## src/rtl/stump_timer.sv

```systemverilog
`timescale 1ns/1ps
`default_nettype none
// +----------------------------------------------------------------------------+
// | Module   : stump_timer                                                     |
// | Purpose  : Memory-mapped prescaled down-counter with interrupt for the     |
// |            Stump core bus, decoded at 0xFF00-0xFF07.                       |
// | Revision : 1.0 - initial release                                           |
// +----------------------------------------------------------------------------+
module stump_timer (
   input  logic        clk,
   input  logic        rst,
   input  logic [15:0] address,
   input  logic [15:0] wr_data,
   input  logic        mem_wen,
   input  logic        mem_ren,
   output logic [15:0] rd_data,
   output logic        sel,
   output logic        irq
);

   localparam logic [12:0] C_WINDOW     = 13'h1FE0;
   localparam logic [2:0]  C_A_CTRL     = 3'd0;
   localparam logic [2:0]  C_A_PRESCALE = 3'd1;
   localparam logic [2:0]  C_A_RELOAD   = 3'd2;
   localparam logic [2:0]  C_A_COUNT    = 3'd3;
   localparam logic [2:0]  C_A_STATUS   = 3'd4;

   logic        r_en;
   logic        r_auto;
   logic        r_irq_en;
   logic [15:0] r_prescale;
   logic [15:0] r_reload;
   logic [15:0] r_count;
   logic        r_expired;
   logic [15:0] r_pre_cnt;

   logic        w_wr;
   logic        w_rd;
   logic        w_tick;
   logic        w_expire;
   logic        w_wr_ctrl;
   logic        w_wr_prescale;
   logic        w_wr_reload;
   logic        w_wr_count;
   logic        w_wr_status;

   assign sel = (address[15:3] == C_WINDOW);

   // A simultaneous read and write strobe is a write; the read is suppressed.
   assign w_wr = sel & mem_wen;
   assign w_rd = sel & mem_ren & ~mem_wen;

   assign w_wr_ctrl     = w_wr & (address[2:0] == C_A_CTRL);
   assign w_wr_prescale = w_wr & (address[2:0] == C_A_PRESCALE);
   assign w_wr_reload   = w_wr & (address[2:0] == C_A_RELOAD);
   assign w_wr_count    = w_wr & (address[2:0] == C_A_COUNT);
   assign w_wr_status   = w_wr & (address[2:0] == C_A_STATUS);

   assign w_tick   = r_en & (r_pre_cnt == r_prescale);
   assign w_expire = w_tick & (r_count == 16'h0000);

   always_ff @(posedge clk or posedge rst) begin
      if (rst) begin
         r_pre_cnt <= 16'h0000;
      end else if (!r_en || w_tick || w_wr_count) begin
         r_pre_cnt <= 16'h0000;
      end else begin
         r_pre_cnt <= r_pre_cnt + 16'h0001;
      end
   end

   // Software writes win over the tick update of COUNT.
   always_ff @(posedge clk or posedge rst) begin
      if (rst) begin
         r_count <= 16'h0000;
      end else if (w_wr_count) begin
         r_count <= wr_data;
      end else if (w_tick) begin
         if (r_count != 16'h0000) begin
            r_count <= r_count - 16'h0001;
         end else if (r_auto) begin
            r_count <= r_reload;
         end
      end
   end

   always_ff @(posedge clk or posedge rst) begin
      if (rst) begin
         r_en     <= 1'b0;
         r_auto   <= 1'b0;
         r_irq_en <= 1'b0;
      end else if (w_wr_ctrl) begin
         r_en     <= wr_data[0];
         r_auto   <= wr_data[1];
         r_irq_en <= wr_data[2];
      end else if (w_expire && !r_auto) begin
         r_en     <= 1'b0;
      end
   end

   always_ff @(posedge clk or posedge rst) begin
      if (rst) begin
         r_prescale <= 16'h0000;
         r_reload   <= 16'h0000;
      end else begin
         if (w_wr_prescale) begin
            r_prescale <= wr_data;
         end
         if (w_wr_reload) begin
            r_reload <= wr_data;
         end
      end
   end

   // Hardware expiry beats a same-cycle write-1-to-clear.
   always_ff @(posedge clk or posedge rst) begin
      if (rst) begin
         r_expired <= 1'b0;
      end else if (w_expire) begin
         r_expired <= 1'b1;
      end else if (w_wr_status && wr_data[0]) begin
         r_expired <= 1'b0;
      end
   end

   always_comb begin
      rd_data = 16'h0000;
      if (w_rd) begin
         case (address[2:0])
            C_A_CTRL:     rd_data = {13'h0000, r_irq_en, r_auto, r_en};
            C_A_PRESCALE: rd_data = r_prescale;
            C_A_RELOAD:   rd_data = r_reload;
            C_A_COUNT:    rd_data = r_count;
            C_A_STATUS:   rd_data = {15'h0000, r_expired};
            default:      rd_data = 16'h0000;
         endcase
      end
   end

   assign irq = r_expired & r_irq_en;

endmodule
`default_nettype wire

```

## config.mk

```make
export PLATFORM = asap7
export DESIGN_NAME = stump_timer
export DESIGN_NICKNAME = d
export VERILOG_FILES = /design/src/rtl/stump_timer.sv
export SDC_FILE = /design/constraint.sdc
export NUM_CORES = 1
export LEC_CHECK = 0
export ABC_CLOCK_PERIOD_IN_PS = 480
export BUFFER_PORTS_ARGS = -buffer_cell BUFx2_ASAP7_75t_R
export CAP_MARGIN = 20
export CORE_UTILIZATION = 50
export CORNER = TC
export DETAILED_ROUTE_END_ITERATION = 16
export PLACE_DENSITY = 0.71
export SYNTH_ARGS = -nofsm -noshare
export SYNTH_HDL_FRONTEND = slang
export SYNTH_SLANG_ARGS = --single-unit
```

## constraint.sdc

```tcl
# times in ps, capacitances in fF
create_clock -name clk -period 480 [get_ports clk]
set_clock_uncertainty 15 [all_clocks]
set_input_delay 24 -clock clk [delete_from_list [all_inputs] [get_ports clk]]
set_output_delay 24 -clock clk [all_outputs]
set_load 0.5 [all_outputs]
```

## asap7_excerpts/config.mk

```make
# From asap7/config.mk (excerpt)
# A value set with ?= is a default, which the design's own settings replace.
export DONT_USE_CELLS          = *x1p*_ASAP7* *xp*_ASAP7*
export DONT_USE_CELLS          += SDF* ICG*
export PLACE_DENSITY ?= 0.60
export MIN_ROUTING_LAYER       ?= M2
export MIN_CLK_ROUTING_LAYER   ?= M4
export MAX_ROUTING_LAYER       ?= M7
```

## asap7_excerpts/tech.lef

```lef
# From asap7/lef/asap7_tech_1x_201209.lef (excerpt)
LAYER M1
  TYPE ROUTING ;
  DIRECTION VERTICAL ;
  PITCH 0.036 ;
  WIDTH 0.018 ;
END M1
LAYER M2
  TYPE ROUTING ;
  DIRECTION HORIZONTAL ;
  WIDTH 0.018 ;
  PITCH 0.045 0.036 ;
END M2
LAYER M3
  TYPE ROUTING ;
  DIRECTION VERTICAL ;
  PITCH 0.036 ;
  WIDTH 0.018 ;
END M3
LAYER M4
  TYPE ROUTING ;
  DIRECTION HORIZONTAL ;
  PITCH 0.048 ;
  WIDTH 0.024 ;
END M4
LAYER M5
  TYPE ROUTING ;
  DIRECTION VERTICAL ;
  PITCH 0.048 ;
  WIDTH 0.024 ;
END M5
LAYER M6
  TYPE ROUTING ;
  DIRECTION HORIZONTAL ;
  PITCH 0.064 ;
  WIDTH 0.032 ;
END M6
LAYER M7
  TYPE ROUTING ;
  DIRECTION VERTICAL ;
  PITCH 0.064 ;
  WIDTH 0.032 ;
  TYPE ROUTING ;
  DIRECTION VERTICAL ;
END M7
# From asap7/lef/asap7sc7p5t_28_R_1x_220121a.lef (excerpt)
SITE asap7sc7p5t
  CLASS CORE ;
  SIZE 0.054 BY 0.270 ;
END asap7sc7p5t
```

## asap7_excerpts/setRC.tcl

```tcl
# From asap7/setRC.tcl (excerpt)
# Resistance in kohm and capacitance in fF, per um of wire. Final timing uses extracted values instead.
set_layer_rc -layer M2 -resistance 4.62311E-02 -capacitance 1.84542E-01
set_layer_rc -layer M3 -resistance 3.63251E-02 -capacitance 1.53955E-01
set_layer_rc -layer M4 -resistance 2.03083E-02 -capacitance 1.89434E-01
set_layer_rc -layer M5 -resistance 1.93005E-02 -capacitance 1.71593E-01
set_layer_rc -layer M6 -resistance 1.18619E-02 -capacitance 1.76146E-01
set_layer_rc -layer M7 -resistance 1.25311E-02 -capacitance 1.47030E-01
set_wire_rc -signal -resistance 3.23151E-02 -capacitance 1.73323E-01
set_wire_rc -clock -resistance 5.13971E-02 -capacitance 1.44549E-01
```

## asap7_excerpts/cells.lib

```liberty
/* Excerpt of the cell library that the flow read, with its values unchanged. Cells: for some kinds
   of gate, the type with the most total area after synthesis of run 1. Some cells of the worst
   setup path after synthesis of run 1 are included. Delay tables are given for some arcs of that
   path, cut to the rows and columns near its slews and loads. Where several tables fit an arc's
   edges, the slowest sets its delay; tables that set no delay on this path are left out. Further
   tables are examples, with their first few index points only. Units and nominal conditions, the
   same in each file, are given once. Other cells, attributes and tables are omitted. */
/* asap7/lib/NLDM/asap7sc7p5t_OA_RVT_TT_nldm_211120.lib.gz */
library (asap7sc7p5t_OA_RVT_TT_nldm_211120) {
  delay_model : table_lookup;
  capacitive_load_unit (1,ff);
  leakage_power_unit : "1pW";
  time_unit : "1ps";
  voltage_unit : "1V";
  input_threshold_pct_fall : 50;
  input_threshold_pct_rise : 50;
  nom_temperature : 25;
  nom_voltage : 0.7;
  output_threshold_pct_fall : 50;
  output_threshold_pct_rise : 50;
  slew_lower_threshold_pct_fall : 10;
  slew_lower_threshold_pct_rise : 10;
  slew_upper_threshold_pct_fall : 90;
  slew_upper_threshold_pct_rise : 90;
  operating_conditions (PVT_0P7V_25C) {
    process : 1;
    temperature : 25;
    voltage : 0.7;
  }
  cell (OA21x2_ASAP7_75t_R) {
    area : 0.10206;
    leakage_power () {
      value : 177.822;
    }
    pin (Y) {
      direction : output;
      function : "(A1 * B) + (A2 * B)";
      max_capacitance : 92.16;
    }
    pin (A1) {
      direction : input;
      capacitance : 0.554684;
    }
    pin (A2) {
      direction : input;
      capacitance : 0.584891;
    }
    pin (B) {
      direction : input;
      capacitance : 0.572654;
    }
  }
}
/* asap7/lib/NLDM/asap7sc7p5t_SEQ_RVT_TT_nldm_220123.lib */
library (asap7sc7p5t_SEQ_RVT_TT_nldm_220123) {
  lu_table_template (delay_template_7x7) {
    variable_1 : input_net_transition;
    variable_2 : total_output_net_capacitance;
  }
  power_lut_template (passive_power_template_7x1) {
    variable_1 : input_transition_time;
  }
  cell (DFFASRHQNx1_ASAP7_75t_R) {
    area : 0.37908;
    leakage_power () {
      value : 288.555;
    }
    pin (QN) {
      direction : output;
      function : "IQN";
      max_capacitance : 46.08;
      timing () {
        related_pin : "CLK";
        timing_sense : non_unate;
        timing_type : rising_edge;
        cell_fall (delay_template_7x7) {
          index_1 ("5, 10, 20");
          index_2 ("2.88, 5.76, 11.52");
          values ( \
            "67.2161, 80.6453, 102.26", \
            "68.9454, 82.3745, 103.994", \
            "72.3062, 85.7377, 107.359" \
          );
        }
      }
    }
    pin (CLK) {
      direction : input;
      capacitance : 0.462899;
      internal_power () {
        when : "(!D * !RESETN * !SETN * !QN)";
        rise_power (passive_power_template_7x1) {
          index_1 ("5, 10, 20");
          values ( \
            "0.267014, 0.264108, 0.259228" \
          );
        }
      }
    }
    pin (D) {
      direction : input;
      capacitance : 0.561679;
    }
    pin (RESETN) {
      direction : input;
      capacitance : 0.73979;
    }
    pin (SETN) {
      direction : input;
      capacitance : 1.07945;
    }
    ff (IQN,IQNN) {
      clear : "!SETN";
      clocked_on : "CLK";
      next_state : "!D";
      preset : "!RESETN";
    }
  }
}
/* asap7/lib/NLDM/asap7sc7p5t_SIMPLE_RVT_TT_nldm_211120.lib.gz */
library (asap7sc7p5t_SIMPLE_RVT_TT_nldm_211120) {
  lu_table_template (delay_template_7x7_x1) {
    variable_1 : input_net_transition;
    variable_2 : total_output_net_capacitance;
  }
  cell (AND2x4_ASAP7_75t_R) {
    area : 0.1458;
    pin (Y) {
      direction : output;
      function : "(A * B)";
      max_capacitance : 184.32;
      timing () {
        related_pin : "B";
        timing_sense : positive_unate;
        timing_type : combinational;
        cell_rise (delay_template_7x7_x1) {
          index_1 ("5, 10, 20, 40");
          index_2 ("2.88, 5.76");
          values ( \
            "18.6756, 22.2682", \
            "20.1789, 23.7591", \
            "23.3771, 26.9482", \
            "28.2726, 31.9331" \
          );
        }
      }
    }
    pin (A) {
      direction : input;
      capacitance : 1.02282;
    }
    pin (B) {
      direction : input;
      capacitance : 0.986417;
    }
  }
  cell (NAND2x1_ASAP7_75t_R) {
    area : 0.08748;
    leakage_power () {
      value : 91.2355;
    }
    pin (Y) {
      direction : output;
      function : "(!A) + (!B)";
      max_capacitance : 46.08;
    }
    pin (A) {
      direction : input;
      capacitance : 0.990183;
    }
    pin (B) {
      direction : input;
      capacitance : 0.990331;
    }
  }
  cell (OR3x1_ASAP7_75t_R) {
    area : 0.08748;
    pin (Y) {
      direction : output;
      function : "(A) + (B) + (C)";
      max_capacitance : 46.08;
      timing () {
        related_pin : "C";
        timing_sense : positive_unate;
        timing_type : combinational;
        cell_fall (delay_template_7x7_x1) {
          index_1 ("10, 20, 40, 80");
          index_2 ("1.44, 2.88");
          values ( \
            "32.6708, 38.621", \
            "34.7543, 40.6799", \
            "38.4776, 44.4442", \
            "43.9123, 50.0861" \
          );
        }
      }
    }
    pin (A) {
      direction : input;
      capacitance : 0.591509;
    }
    pin (B) {
      direction : input;
      capacitance : 0.553062;
    }
    pin (C) {
      direction : input;
      capacitance : 0.553348;
    }
  }
  cell (OR4x1_ASAP7_75t_R) {
    area : 0.10206;
    pin (Y) {
      direction : output;
      function : "(A) + (B) + (C) + (D)";
      max_capacitance : 46.08;
      timing () {
        related_pin : "B";
        timing_sense : positive_unate;
        timing_type : combinational;
        cell_fall (delay_template_7x7_x1) {
          index_1 ("20, 40, 80");
          index_2 ("2.88, 5.76, 11.52");
          values ( \
            "48.1986, 59.2439, 78.9521", \
            "52.866, 63.899, 83.5631", \
            "60.4896, 71.8317, 91.7006" \
          );
        }
      }
      timing () {
        related_pin : "C";
        timing_sense : positive_unate;
        timing_type : combinational;
        cell_fall (delay_template_7x7_x1) {
          index_1 ("20, 40, 80");
          index_2 ("2.88, 5.76");
          values ( \
            "49.7185, 60.7637", \
            "53.553, 64.5761", \
            "59.9944, 71.2785" \
          );
        }
      }
    }
    pin (A) {
      direction : input;
      capacitance : 0.596175;
    }
    pin (B) {
      direction : input;
      capacitance : 0.551855;
    }
    pin (C) {
      direction : input;
      capacitance : 0.547777;
    }
    pin (D) {
      direction : input;
      capacitance : 0.567232;
    }
  }
  cell (XOR2x2_ASAP7_75t_R) {
    area : 0.16038;
    pin (Y) {
      direction : output;
      function : "(A * !B) + (!A * B)";
      max_capacitance : 92.16;
      timing () {
        related_pin : "B";
        timing_sense : negative_unate;
        timing_type : combinational;
        when : "A";
        cell_rise (delay_template_7x7_x1) {
          index_1 ("5, 10, 20, 40");
          index_2 ("1.44, 2.88, 5.76");
          values ( \
            "32.5345, 36.3248, 42.84", \
            "34.2749, 38.0655, 44.5554", \
            "37.7394, 41.5295, 48.0387", \
            "43.6157, 47.4716, 53.9766" \
          );
        }
      }
    }
    pin (A) {
      direction : input;
      capacitance : 0.920837;
    }
    pin (B) {
      direction : input;
      capacitance : 0.972031;
    }
  }
}
```

## The excerpt's cells in the synthesized netlist of run 1

Cells by type:

| cell type | number | area (µm²) |
|---|---|---|
| DFFASRHQNx1 | 68 | 25.777 |
| NAND2x1 | 68 | 5.949 |
| OA21x2 | 55 | 5.613 |
| XOR2x2 | 17 | 2.726 |
| OR3x1 | 19 | 1.662 |
| OR4x1 | 10 | 1.021 |
| AND2x4 | 1 | 0.146 |
| types not in the excerpt (32) | 245 | 23.605 |
| total | 483 | 66.499 |

## Worst setup path after synthesis of run 1, arc by arc

OpenSTA, ideal clock, no wires.

| start of the path | value |
|---|---|
| kind | register to register |
| clock arrival at the launching flip-flop | 0.0 ps |

Arcs:

| cell type | timing arc | edges | input transition (ps) | load capacitance (fF) | cell delay (ps) | arrival at the output (ps) |
|---|---|---|---|---|---|---|
| DFFASRHQNx1 | CLK -> QN | rise -> fall | 0.0 | 4.59 | 73.5 | 73.5 |
| OR4x1 | B -> Y | fall -> fall | 49.0 | 4.49 | 60.8 | 134.3 |
| OR4x1 | C -> Y | fall -> fall | 39.4 | 2.96 | 53.7 | 188.0 |
| OR4x1 | D -> Y | fall -> fall | 29.6 | 3.01 | 52.3 | 240.3 |
| OR3x1 | C -> Y | fall -> fall | 29.7 | 1.51 | 36.8 | 277.2 |
| XOR2x2 | B -> Y | fall -> rise | 17.9 | 0.99 | 35.8 | 313.0 |
| AND2x4 | B -> Y | rise -> rise | 10.9 | 0.56 | 17.6 | 330.6 |

| end of the path | value |
|---|---|
| arrival | 330.6 ps |
| required time | 446.5 ps |
| setup slack | 115.9 ps |

==> out/qor.yml, run 1 <==
outcome: "complete, no violations"
synth_async_sr_flop_share_pct: 100.0
cellPowerDensity_mw_per_mm2: 3389
fillCellCount: 685
gp_congestion: 0.5952
synth_top_cell_area_share_pct: 38.76
cap_violations: 0
viasPerCell: 7.207
yosysSeqAreaShare_pct: 38.76
cts_resized: 0
clkLatencyLatePin_ps: 64
drt_wl_total_um: 1560
num_io_pins: 54
wl_m2_um: 577
drc_errors: 0
worst_pin_slew_ps: 225.3
hold_class: "input pin to flop"
grt_overflow: 0
vias: 5196
cts-root-buf: "BUFx4"
tns_ps: 0
ys_types: 39
critPathCapture: "r_count[9]"
highest_layer: "M5"
synth_top_cells_by_area: "DFFASRHQNx1 (39%), NAND2x1 (8.9%), OA21x2 (8.4%), OA211x2 (4.2%), XOR2x2 (4.1%)"
netlist_area_um2: 66.50
final_hold_viol_count: 0
post-route-util_pct: 60.35
wl_m3_um: 733
synth_top_area_cell: "DFFASRHQNx1"
fp.dieH_um: 13.53
grt_pass1_vias: 4588
reg2reg_depth: 6
ys_warn_count: 1
post-route-period-util_pct: 85.43
first_iter_violations: 123
dieArea_um2: 183.1
crit_type: "flop to flop"
diodes: 0
worst_setup_path_start_kind: "flop"
dr.pass1.iters: 4
syn_inst: 483
relSlewSlack_pct: 29.61
reg2reg_slack_ps: 70
setup_viol_count_final: 0
nNetsFinal: 669
drive_gt1_share_pct: 39.87
cts_buffers: 9
grt_usage_pct: 10.81
synth-seq-cells: 68
cp-end-kind: "flop"
clock-sinks: 68
r2r_start: "r_count[0]"
postRouteAntennaNets: 0
slew_violations: 0
wl_per_cell_um: 2.164
area_growth_pct: 18.37
dp_hpwl_um: 1132
syn_area_per_cell_um2: 0.1377
max_clock_freq_ghz: 2.439
power.leakage_nw: 67.50
crit_arrival_ps: 442
cts_setup_buffers: 0
die_w_um: 13.53
hold_buffers: 36
grt_first_pass_wirelength_um: 2440
core_area_um2: 130.4
ir_drop_mv: 1.298
clockBufferDepth: 2
cp_max_fo: 12
period_needed_ps: 410.1
rsz0062_at_grt: "false"
h-tree-depth: 3
path_clk_slew_ps: 20
grt_max_degree: 50
crit_path_start: "r_count[0]"
dr_wl_m4_um: 217
final_area_um2: 78.72
synthTopCellsByCount: "DFFASRHQNx1 (68), NAND2x1 (68), OA21x2 (55)"
cts_tree: "done"
worstPathRequired_ps: 512
port_buffers: 53
start_util_pct: 50.98
num_rows: 42
r2r_end: "r_count[9]"
synth_ff_type: "DFFASRHQNx1"
placed_cell_area_um2: 74.21
[metrics by stage]
stage                     hold WS, ps  power (W)  setup slack, ps  cells
after detailed placement        39.51  0.0001508            76.58    666
after CTS                      0.2555  0.0002663            73.88    717
after global placement          39.45  0.0001507            89.71    666
final                           3.963  0.0002668            69.92    721
after floorplan                 19.67  0.0001418            115.9    550
after global routing           0.3866  0.0002755            60.94    721
[power breakdown]
group | internal (W) | switching (W) | total (W) | leakage (nW)
Clock | 0.0000561 | 0.0000575 | 0.000114 | 1.90
Sequential | 0.000120 | 0.0000000729 | 0.000120 | 12.2
Combinational | 0.0000131 | 0.0000198 | 0.0000330 | 53.4
Total | 0.000189 | 0.0000775 | 0.000267 | 67.5
[final cells by class]
type / instances / area [µm²] / area share (%)
Timing Repair Buffer: 100 / 7.450 / 9.465
Multi-Input combinational cell: 343 / 36.58 / 46.47
Clock inverter: 1 / 0.07290 / 0.09261
Tap cell: 84 / 2.449 / 3.112
Inverter: 43 / 1.895 / 2.408
Tie cell: 68 / 2.974 / 3.778
Clock buffer: 14 / 1.516 / 1.926
Sequential cell: 68 / 25.78 / 32.75
[worst max-delay path: stages (launching register included)]
cell and delay, ps:
DFFASRHQNx1 84, AND4x2 56, AND2x2 41, AND3x1 61
AO21x1 64, OA211x2 43, AO211x2 24
[per-layer routing]
| metal | GRT usage (%) | vias up |
|---|---|---|
| M1 | - | 1911 |
| M2 | 26.39 | 2866 |
| M3 | 20.43 | 388 |
| M4 | 3.533 | 31 |
| M5 | 2.816 | 0 |
| M6 | 0 | 0 |
| M7 | 0 | - |
[sequential cells by signal, summed over array words and instances, names as in the netlist]
register / flops
r_auto: 1
r_count: 16
r_en: 1
r_expired: 1
r_irq_en: 1
r_pre_cnt: 16
r_prescale: 16
r_reload: 16
[placed cells by master (no fill, tap or decap), types with 3 or more instances in the layout]
cell,count
AND4x1,12
AO221x1,7
AND2x2,18
OR2x2,3
TIEHIx1,68
AO21x1,7
OAI22x1,6
OA21x2,55
OR4x1,10
AOI21x1,12
OAI21x1,4
BUFx3,6
BUFx4,9
AND5x1,6
OR3x1,19
NAND2x1,68
OA211x2,24
AND3x1,21
BUFx2,96
XOR2x2,17
AO22x1,4
INVx1,42
NOR2x1,22
OR5x1,4
DFFASRHQNx1,68
XNOR2x2,12
[worst min path at each step]
stage                           from             to  slack [ps]  cells after the start
after global routing      wr_data[5]  r_prescale[5]         0.4                      4
after global placement    wr_data[6]    r_reload[6]          39                      2
after floorplan           wr_data[2]       r_irq_en          20                      1
after CTS                 wr_data[1]     r_count[1]         0.3                      5
after detailed placement  wr_data[6]    r_reload[6]          40                      2
final                     wr_data[0]           r_en           4                      4
[cells by family after synthesis]
logic type	share of synthesized area [%]
XOR/XNOR	6.994
AND/OR/NAND/NOR	26.62
AO/OA/AOI/OAI	21.40
other	0.06578
buffers and inverters	6.161
flip-flops	38.76
No activity file was read; power rests on OpenSTA's default activity.
==> run 2: changes to the inputs <==
--- a/config.mk
+++ b/config.mk
@@ -5,12 +5,13 @@
 export SDC_FILE = /design/constraint.sdc
 export NUM_CORES = 1
 export LEC_CHECK = 0
-export ABC_CLOCK_PERIOD_IN_PS = 480
+export ABC_CLOCK_PERIOD_IN_PS = 530
 export BUFFER_PORTS_ARGS = -buffer_cell BUFx2_ASAP7_75t_R
 export CAP_MARGIN = 20
 export CORE_UTILIZATION = 50
 export CORNER = TC
 export DETAILED_ROUTE_END_ITERATION = 16
+export HOLD_SLACK_MARGIN = 15.0
 export PLACE_DENSITY = 0.71
 export SYNTH_ARGS = -nofsm -noshare
 export SYNTH_HDL_FRONTEND = slang
==> constraint.sdc (replaced) <==
# times in ps, capacitances in fF
create_clock -name clk -period 530 [get_ports clk]
set_clock_uncertainty 15 [all_clocks]
set_input_delay 26.5 -clock clk [delete_from_list [all_inputs] [get_ports clk]]
set_output_delay 26.5 -clock clk [all_outputs]
set_load 0.5 [all_outputs]
==> out/qor.yml, run 2 (synthesis gave the netlist of run 1 again) <==
h-tree-depth: 3  # unchanged
crit_arrival_ps: 441  # about the same
cts_buffers: 9  # unchanged
core_area_um2: 130.4  # unchanged
diodes: 0  # unchanged
dr.pass1.iters: 4  # unchanged
power.leakage_nw: 70.87  # +5.0%
num_rows: 42  # unchanged
fillCellCount: 696  # +1.6%
cp-end-kind: "flop"
relSlewSlack_pct: 42.82  # +13 points
wl_m2_um: 606  # +5.0%
max_clock_freq_ghz: 2.445  # +0.26%
clockBufferDepth: 2  # unchanged
rsz0062_at_grt: "false"
dp_hpwl_um: 1121  # -0.89%
grt_max_degree: 35  # -30%
layout_common_cells: "BUFx2 (126), NAND2x1 (68), DFFASRHQNx1 (68), TIEHIx1 (68), OA21x2 (55)"
cp_max_fo: 12  # unchanged
wl_per_cell_um: 2.109  # -2.5%
cap_violations: 0  # unchanged
cellPowerDensity_mw_per_mm2: 3196  # -5.7%
fin_worst_hold_slack_ps: 22.35  # +18.39 ps
fp.dieH_um: 13.53  # unchanged
viasPerCell: 7.140  # -0.93%
ir_drop_mv: 1.859  # +43%
cts_tree: "done"
first_iter_violations: 162  # +32%
final_hold_viol_count: 0  # unchanged
worstPathRequired_ps: 562  # +50 ps
drc_errors: 0  # unchanged
vias: 5362  # +3.2%
fin_cells: 751  # +4.2%
grt_overflow: 0  # unchanged
grt_usage_pct: 10.99  # +0.17 points
hold_class: "input pin to flop"
worst_setup_path_start_kind: "flop"
num_io_pins: 54  # unchanged
die_w_um: 13.53  # unchanged
area_growth_pct: 21.99
final_common_cell: "BUFx2"
grt_pass1_vias: 4903  # +6.9%
gp_congestion: 0.5913  # -0.66%
fin_ws_ps: 121.0  # +51.07 ps
path_clk_slew_ps: 23  # +3 ps
clkLatencyLatePin_ps: 65  # about the same
drt_wl_total_um: 1584  # +1.5%
clock-sinks: 68  # unchanged
drive_gt1_share_pct: 42.58  # +2.7 points
cts_setup_buffers: 0  # unchanged
dieArea_um2: 183.1  # unchanged
dpl.cell_count: 663  # -0.45%
nNetsFinal: 698  # +4.3%
post-route-period-util_pct: 77.17  # -8.3 points
worst_pin_slew_ps: 183.0  # -42.26 ps
grt_first_pass_wirelength_um: 2492  # +2.1%
dp_slack_ps: 129.5  # +52.95 ps
cts-root-buf: "BUFx4"
port_buffers: 53  # unchanged
tns_ps: 0  # unchanged
setup_viol_count_final: 0  # unchanged
outcome: "complete, no violations"
wl_m3_um: 770  # +5.0%
postRouteAntennaNets: 0  # unchanged
start_util_pct: 50.98  # unchanged
dr_wl_m4_um: 169  # -22%
crit_type: "flop to flop"
slew_violations: 0  # unchanged
period_needed_ps: 409.0  # -1.075 ps
## run 2: metrics by stage
stage               utilization (%)   power, W  area, µm²
global route                  62.20  0.0002670      81.12
CTS                           62.20  0.0002597      81.12
global placement              56.70  0.0001363      73.95
detailed placement            56.70  0.0001364      73.95
finish                        62.20  0.0002593      81.12
floorplan                         -  0.0001284      69.43
## run 2: worst paths after layout
kind	from	to	slack, ps	depth (start not counted)
worst max register to register	r_count[0]	r_count[9]	121	6
max in group asynchronous	rst	r_count[14]	368	7
worst max-delay path	r_count[0]	r_count[9]	121	6
worst min-delay path	wr_data[5]	r_prescale[5]	22	5
worst min register to register	r_expired	r_expired	50	1
min in group asynchronous	rst	r_pre_cnt[11]	30	6
## run 2: report_power, final
group           total, W  switching, W  leakage, nW  internal [W]
sequential      0.000109  0.0000000669         12.2      0.000109
combinational  0.0000316     0.0000183         56.3     0.0000133
clock           0.000119     0.0000555         2.46     0.0000636
total           0.000259     0.0000738         70.9      0.000185
## run 2: critical path, stage by stage (launching register included)
cell and delay (ps):
DFFASRHQNx1 84, AND4x2 56, AND2x2 41, AND3x1 59
AO21x1 65, OA211x2 44, AO211x2 25
## run 2: repair_timing
item,in CTS,in global routing
resized for setup,0,0
endpoints found under the hold margin,86,0
hold buffers,72,0
## run 2: cell type report
cell class	instances	area (µm²)	area share, %
Multi-Input combinational cell	343	36.58	45.09
Sequential cell	68	25.78	31.78
Timing Repair Buffer	129	9.521	11.74
Tie cell	68	2.974	3.666
Tap cell	84	2.449	3.019
Inverter	43	1.895	2.336
Clock buffer	14	1.779	2.193
Clock inverter	2	0.1458	0.1797
## run 2: metal layers
layer  up-vias  global-route usage (%)  part of all wire (%)
M1        1970                       -                     -
M2        2980                   25.91                    38
M3         375                   21.82                    49
M4          37                   3.069                    11
M5           0                   3.001                   2.4
M6           0                       0                     0
M7           -                       0                     0
